### src/rtl/card_shoe.sv
// ---------------------------------------------------------------------------
// card_shoe
//   52-card shoe feeding the blackjack game FSM. On a shuffle request the
//   deck is filled in rank/suit order, then permuted in place with a
//   Fisher-Yates pass driven by a 16-bit Fibonacci LFSR. When the pass is
//   done the shoe is ready, and it deals one card per pip pulse.
//
// Parameters
//   SEED_DEFAULT  LFSR seed used when the seed input is zero
//   SKIP_SHUFFLE  1 = leave the deck in fill order (test/demo mode)
//
// Ports
//   clk        in   1   system clock
//   rst_n      in   1   synchronous, active-low reset
//   shuffle    in   1   pulse: refill and reshuffle (accepted in IDLE/READY)
//   seed       in   16  LFSR seed, sampled with an accepted shuffle
//   pip        in   1   pulse: deal the next card (accepted in READY)
//   number     out  4   rank of last dealt card, 1..13
//   suits      out  2   suit of last dealt card, 0..3
//   valid      out  1   pulse: number/suits were updated this cycle
//   empty      out  1   all 52 cards have been dealt
//   ready      out  1   deck shuffled, pips accepted
//   remaining  out  6   cards left to deal, 0..52
// ---------------------------------------------------------------------------
module card_shoe #(
   parameter logic [15:0] SEED_DEFAULT = 16'hACE1,
   parameter bit          SKIP_SHUFFLE = 1'b0
) (
   input  logic        clk,
   input  logic        rst_n,
   input  logic        shuffle,
   input  logic [15:0] seed,
   input  logic        pip,
   output logic [3:0]  number,
   output logic [1:0]  suits,
   output logic        valid,
   output logic        empty,
   output logic        ready,
   output logic [5:0]  remaining
);

   typedef enum logic [1:0] {
      S_IDLE,
      S_INIT,
      S_SHUFFLE,
      S_READY
   } state_t;

   state_t      r_state;
   state_t      w_next;

   logic [5:0]  r_deck [0:51];
   logic [5:0]  r_k;
   logic [5:0]  r_i;
   logic [5:0]  r_dp;
   logic [15:0] r_lfsr;

   logic        w_fb;
   logic [5:0]  w_j;
   logic        w_swap;
   logic        w_start;
   logic        w_deal;
   logic        w_init_last;
   logic        w_shuf_last;
   logic        w_enter_ready;
   logic [5:0]  w_fill;
   logic [5:0]  w_card;

   // Taps 16,14,13,11 (1-based) of a maximal-length Fibonacci LFSR
   assign w_fb   = r_lfsr[15] ^ r_lfsr[13] ^ r_lfsr[12] ^ r_lfsr[10];
   assign w_j    = r_lfsr[5:0];

   // A candidate j above i is rejected; only j in 0..i produces a swap
   assign w_swap        = (r_state == S_SHUFFLE) && (w_j <= r_i);
   assign w_start       = shuffle && ((r_state == S_IDLE) || (r_state == S_READY));
   // shuffle has priority over pip when both arrive in READY
   assign w_deal        = (r_state == S_READY) && pip && !shuffle && !empty;
   assign w_init_last   = (r_state == S_INIT) && (r_k == 6'd51);
   assign w_shuf_last   = w_swap && (r_i == 6'd1);
   assign w_enter_ready = (w_init_last && SKIP_SHUFFLE) || w_shuf_last;

   // Fill order: entry k holds rank k/4+1, suit k%4
   assign w_fill = {r_k[5:2] + 4'd1, r_k[1:0]};
   assign w_card = r_deck[r_dp];

   // ---- state register ----
   always_ff @(posedge clk) begin
      if (!rst_n) begin
         r_state <= S_IDLE;
      end else begin
         r_state <= w_next;
      end
   end

   // ---- next-state logic ----
   always_comb begin
      w_next = r_state;
      case (r_state)
         S_IDLE: begin
            if (shuffle) w_next = S_INIT;
         end
         S_INIT: begin
            if (r_k == 6'd51) w_next = SKIP_SHUFFLE ? S_READY : S_SHUFFLE;
         end
         S_SHUFFLE: begin
            if (w_shuf_last) w_next = S_READY;
         end
         S_READY: begin
            if (shuffle) w_next = S_INIT;
         end
         default: w_next = S_IDLE;
      endcase
   end

   // ---- deck storage (contents meaningless until the next fill) ----
   always_ff @(posedge clk) begin
      if (r_state == S_INIT) begin
         r_deck[r_k] <= w_fill;
      end else if (w_swap) begin
         r_deck[r_i] <= r_deck[w_j];
         r_deck[w_j] <= r_deck[r_i];
      end
   end

   // ---- control, LFSR and deal outputs ----
   always_ff @(posedge clk) begin
      if (!rst_n) begin
         r_lfsr    <= SEED_DEFAULT;
         r_k       <= 6'd0;
         r_i       <= 6'd0;
         r_dp      <= 6'd0;
         number    <= 4'd0;
         suits     <= 2'd0;
         valid     <= 1'b0;
         empty     <= 1'b0;
         ready     <= 1'b0;
         remaining <= 6'd0;
      end else begin
         valid <= 1'b0;

         if (r_state == S_SHUFFLE) begin
            r_lfsr <= {r_lfsr[14:0], w_fb};
         end

         if (w_start) begin
            r_lfsr    <= (seed == 16'd0) ? SEED_DEFAULT : seed;
            r_k       <= 6'd0;
            ready     <= 1'b0;
            empty     <= 1'b0;
            remaining <= 6'd0;
         end

         if (r_state == S_INIT) begin
            r_k <= r_k + 6'd1;
            r_i <= 6'd51;
         end

         if (w_swap) begin
            r_i <= r_i - 6'd1;
         end

         if (w_enter_ready) begin
            r_dp      <= 6'd0;
            remaining <= 6'd52;
            ready     <= 1'b1;
            empty     <= 1'b0;
         end

         if (w_deal) begin
            number    <= w_card[5:2];
            suits     <= w_card[1:0];
            valid     <= 1'b1;
            r_dp      <= r_dp + 6'd1;
            remaining <= remaining - 6'd1;
            // empty rises together with the final card's valid pulse
            if (remaining == 6'd1) empty <= 1'b1;
         end
      end
   end

endmodule

### config.mk
export PLATFORM = asap7
export DESIGN_NAME = card_shoe
export DESIGN_NICKNAME = d
export VERILOG_FILES = /design/src/rtl/card_shoe.sv
export SDC_FILE = /design/constraint.sdc
export NUM_CORES = 1
export LEC_CHECK = 0
export BUFFER_PORTS_ARGS = -buffer_cell BUFx2_ASAP7_75t_R
export CORE_MARGIN = 2
export CORE_UTILIZATION = 59
export CORNER = TC
export DETAILED_ROUTE_END_ITERATION = 16
export PLACE_DENSITY = 0.78
export SETUP_SLACK_MARGIN = 50.0
export SKIP_CTS_REPAIR_TIMING = 1
export SYNTH_ARGS = -nofsm -noshare
export SYNTH_HDL_FRONTEND = slang
export SYNTH_SLANG_ARGS = --single-unit
### constraint.sdc
# times in ps, capacitances in fF
create_clock -name clk -period 910 [get_ports clk]
set_clock_uncertainty 20 [all_clocks]
set_input_delay 91 -clock clk [delete_from_list [all_inputs] [get_ports clk]]
set_output_delay 91 -clock clk [all_outputs]
set_load 5 [all_outputs]
Word level (Yosys, flattened, before mapping)
Memories as Yosys holds them, arrays and structs flattened. A register that Yosys moved wholly into a read port is not among the register bits.
Cells that the tools add are included.
- register bits after elaboration: 45
- memory bits (writable): 312
- bits of input ports: 20
- logic and storage cells: 83
- memories kept: 1
- memories (memory ; words ; bits a word ; read ports ; clocked after Yosys merged registers in ; wr ports ; RTL line ; source):
    r_deck ; 52 ; 6 ; 3 ; 3 ; 2 ; 52 ; logic [5:0] r_deck [0:51];
- add/subtract/negate cells: 5
- magnitude comparators: 1
- equal/unequal tests: 9
- mux-type cells: 34
- bitwise operators: 3
- reduce and logical (&&, ||, !) cells: 21
- operators by type and width (cell ; number):
    6-bit two-way mux ; 14
    16-bit two-way mux ; 3
    16-bit logical NOT ; 1
    1-bit two-way mux ; 13
    6-bit by 1-bit adder with 6-bit output (second input constant) ; 2
    6-bit by 1-bit equality test with 1-bit output (second input constant) ; 2
    6-bit by 1-bit subtractor with 6-bit output (second input constant) ; 2
    2-bit nonzero test ; 5
    6-bit equality test (second input constant) ; 1
    6-bit <= comparator ; 1
    1-bit logical AND ; 6
    2-bit two-way mux ; 3
    2-bit one-hot mux with 3 select lines ; 1
    6-bit OR reduction ; 1
    4-bit by 1-bit adder with 4-bit output (second input constant) ; 1
    2-bit equality test (second input constant) ; 2
    2-bit by 1-bit inequality test with 1-bit output (second input constant) ; 2
    1-bit logical NOT ; 3
    3-bit AND reduction ; 1
    3-bit nonzero test ; 1
    1-bit XOR ; 3
    2-bit by 1-bit equality test with 1-bit output (second input constant) ; 1
    2-bit logical NOT ; 1
    2-bit inequality test (second input constant) ; 1
    2 further kinds ; 2

Depth between registers and ports, before layout
- depth after elaboration: 7
- gate-level depth with buffers: 12
- gate-level depth less buffers: 8

Worst setup path after synthesis
Ideal clock, no wire load.
- kind: register to register
- start: register r_lfsr[0]
- end: memory r_deck[19][1]
- setup time: 20.1 ps
- data arrival time: 406.8 ps
- required time: 869.9 ps
- path slack: 463.0 ps
- stages on the path, launching flop included: 12
- path buffers: 3
- period minus slack after synthesis: 447.0 ps
- path through: DFFHQNx1 -> INVx2 -> OA211x2 -> OA22x2 -> OA21x2 -> BUFx6f -> OR5x1 -> BUFx2 -> BUFx3 -> NOR2x1 -> OR5x1 -> OA211x2
- RTL lines (item ; RTL line ; source):
    start: declaration ; 56 ; logic [15:0] r_lfsr;
    start signal: assignment ; 142 ; r_lfsr <= {r_lfsr[14:0], w_fb};
    start signal: assignment ; 146 ; r_lfsr <= (seed == 16'd0) ? SEED_DEFAULT : seed;
    end: declaration ; 52 ;

==> metrics.yaml <==
cts_tree: "done"
clock-sinks: 375
core-area_um2: 752
powerDensity_mw_per_mm2: 2520
grt_max_degree: 141
failed_checks: "slew limit"
fin_cells: 3940
grt_pass1_vias: 32500
syn-num-nets: 3999
period_share_pct: 80.4
post_drt_wl_per_cell_um: 3.68
setup_tns_ps: 0
synth_top_cell_area_share_pct: 24.2
hold_path.class: "input port to register"
die_area_mm2: 0.00100
synth_area_leaders: "DFFHQNx1 24%, OA211x2 17%, NAND2x1 15%"
min_from: "seed[10]"
synth-seq-cells: 375
reg2reg_depth: 9
min_path_cells: 4
drtIter0Drc: 1339
slew_headroom_pct: -3.14
grt_first_pass_wirelength_mm: 20.3
hold_violations: 0
rows: 101
tightest_slew_ps: 330
crit_required_ps: 978
layout_commonest_cell: "NAND2x1"
clk_latency_ps: 104
nets: 3690
slew_viol_final: 17
numCtsBuffers: 23
gp_congestion: 0.688
root_buffer: "BUFx8"
cp_cell_sequence: "NOR2x1 > OA211x2 > AO21x1 > OR4x1 > AND3x1 > OR3x1 > BUFx3 > OR2x2 > OA211x2"
die_h_um: 31.7
detail-route-antenna-nets: 0
maxCapViolCount: 0
rr_endpoint: "r_deck[43][4]"
start_util_pct: 60.0
avgSynthCellArea_um2: 0.113
route.vias.total: 39500
routed_wl_mm: 14.5
slowest_stage: "DFFHQNx3"
final_util_pct: 59.1
p_leak_uw: 0.448
critPathCaptureType: "register"
crit_type: "register to register"
hpwl_mm: 9.55
cts_max_level: 1
critPathTopFamily: "simple AND/OR/NAND/NOR gates"
grt_setup_unrepaired: "no"
ir_drop_mv: 1.74
status: "complete, but fails checks"
setup.worst_path.start_class: "register"
clk_pin_slew_ps: 19
ys_types: 43
diodes: 0
crit_arrival_ps: 800
drtPass1Iterations: 5
async_reset_ff_share_pct: 0
viasPerCell: 10.0
final_area_um2: 445
wl_m4_mm: 2.78
critPathBufInv: 1
grt-ovfl-total: 0
dr_wl_m3_mm: 6.78
rrSetupSlack_ps: 178
synth_top_area_cell: "DFFHQNx1"
m2_length_mm: 4.32
drive_gt1_share_pct: 31.6
setup_viol: 0
nFillCells: 4191
syn_area_um2: 451
synth_ff_type: "DFFHQNx1"
synthCells: 3979
max_stage_delay_ps: 138
finalWorstPathRequiredPeriod_ps: 732
timing.critical_path.mode_cell: "OA211x2"
yosysWarningCount: 1
fp.dieW_um: 31.7
clock_path_buffers: 3
grt_util_all_layers_pct: 16.3
place_area_um2: 434
yosysSeqAreaShare_pct: 24.2
timing.fmax_mhz: 1370
io_buffers: 34
ioPinCount: 35
min_to: "r_lfsr[10]"
drc: 0
cp_max_fo: 58
post-place-cells: 3898
final_cell_mix: "768 x NAND2x1, 675 x OA211x2, 369 x DFFHQNx1"
synthToLayoutAreaGrowth_pct: -1.47
==> metal layers <==
layer | share of wire, % | track usage [%] | vias to the layer above
M1 | - | - | 13700
M2 | 30 | 36.1 | 20900
M3 | 47 | 32.4 | 4370
M4 | 19 | 7.05 | 489
M5 | 3.7 | 3.62 | 36
M6 | 0.23 | 0.193 | 10
M7 | 0.26 | 0.371 | -
==> report_power, final <==
part | switching [µW] | total, µW | internal (µW)
combinational | 123 | 186 | 62.7
sequential | 15.1 | 513 | 498
clock | 199 | 422 | 222
==> cells in the mapped netlist, types with 16 or more instances <==
library cell / n
NAND2x1: 768
OA211x2: 675
DFFHQNx1: 375
BUFx2: 334
OR3x1: 282
INVx1: 280
OR4x1: 199
AO21x1: 165
OR2x2: 148
NOR2x1: 146
OA21x2: 101
AND3x1: 82
BUFx3: 58
AND2x2: 41
NAND3x1: 35
OR5x1: 34
AO221x1: 27
AND4x1: 22
AO32x1: 22
OA33x2: 21
AOI21x1: 20
OAI21x1: 16
==> sequential cells by signal (all words and copies together), names as in the netlist, named ones only <==
signal,count
number,4
valid,1
r_deck,312
empty,1
r_lfsr,16
ready,1
r_state,2
remaining,6
r_dp,6
r_k,6
suits,2
r_i,6
==> worst max-delay path by stage <==
| stage | startpoint | endpoint | slack, ps | cells past startpoint |
|---|---|---|---|---|
| after CTS | register | r_deck[41][4] | 214 | 9 |
| after global placement | register | r_deck[43][4] | 226 | 9 |
| after detailed placement | register | r_deck[35][4] | 224 | 9 |
| final | register | r_deck[43][4] | 178 | 9 |
| after global routing | register | r_deck[41][4] | 191 | 9 |
| after floorplan | r_lfsr[0] | r_deck[19][1] | 463 | 11 |
==> kinds of logic after synthesis <==
logic type / Yosys count / share of synthesized area (%)
AOI/OAI and AO/OA: 1142 / 30.0
adders and majority gates: 1 / 0.0291
DFF: 375 / 24.2
xor gates and xnor gates: 7 / 0.249
and+or+nand+nor: 1771 / 36.0
buffers and inverters: 683 / 9.51
==> stage by stage <==
| step | power, µW | hold WS [ps] | setup slack (ps) |
|---|---|---|---|
| 3_3_place_gp | 708 | 52.0 | 226 |
| 3_5_place_dp | 708 | 51.9 | 224 |
| 6_report | 1120 | 9.76 | 178 |
| 5_1_grt | 1130 | 6.98 | 191 |
| 2_1_floorplan | 681 | 49.9 | 463 |
| 4_1_cts | 1110 | 6.70 | 214 |
==> layout make-up <==
cell class	instances	area (µm²)	area share, %
clock inverter	10	1.28	0.289
clock buffer	32	9.21	2.07
sequential	375	110	24.6
multi-input combinational	2921	299	67.3
timing repair buffer	66	5.74	1.29
inverter	283	12.5	2.80
tap	253	7.38	1.66
==> tightest hold or removal path, delay by kind of cell <==
kind / cells / cell delay, ps
buf+inv: 2 / 23
compound gates: 2 / 34
Note: power is estimated with default switching activity, not from simulation.
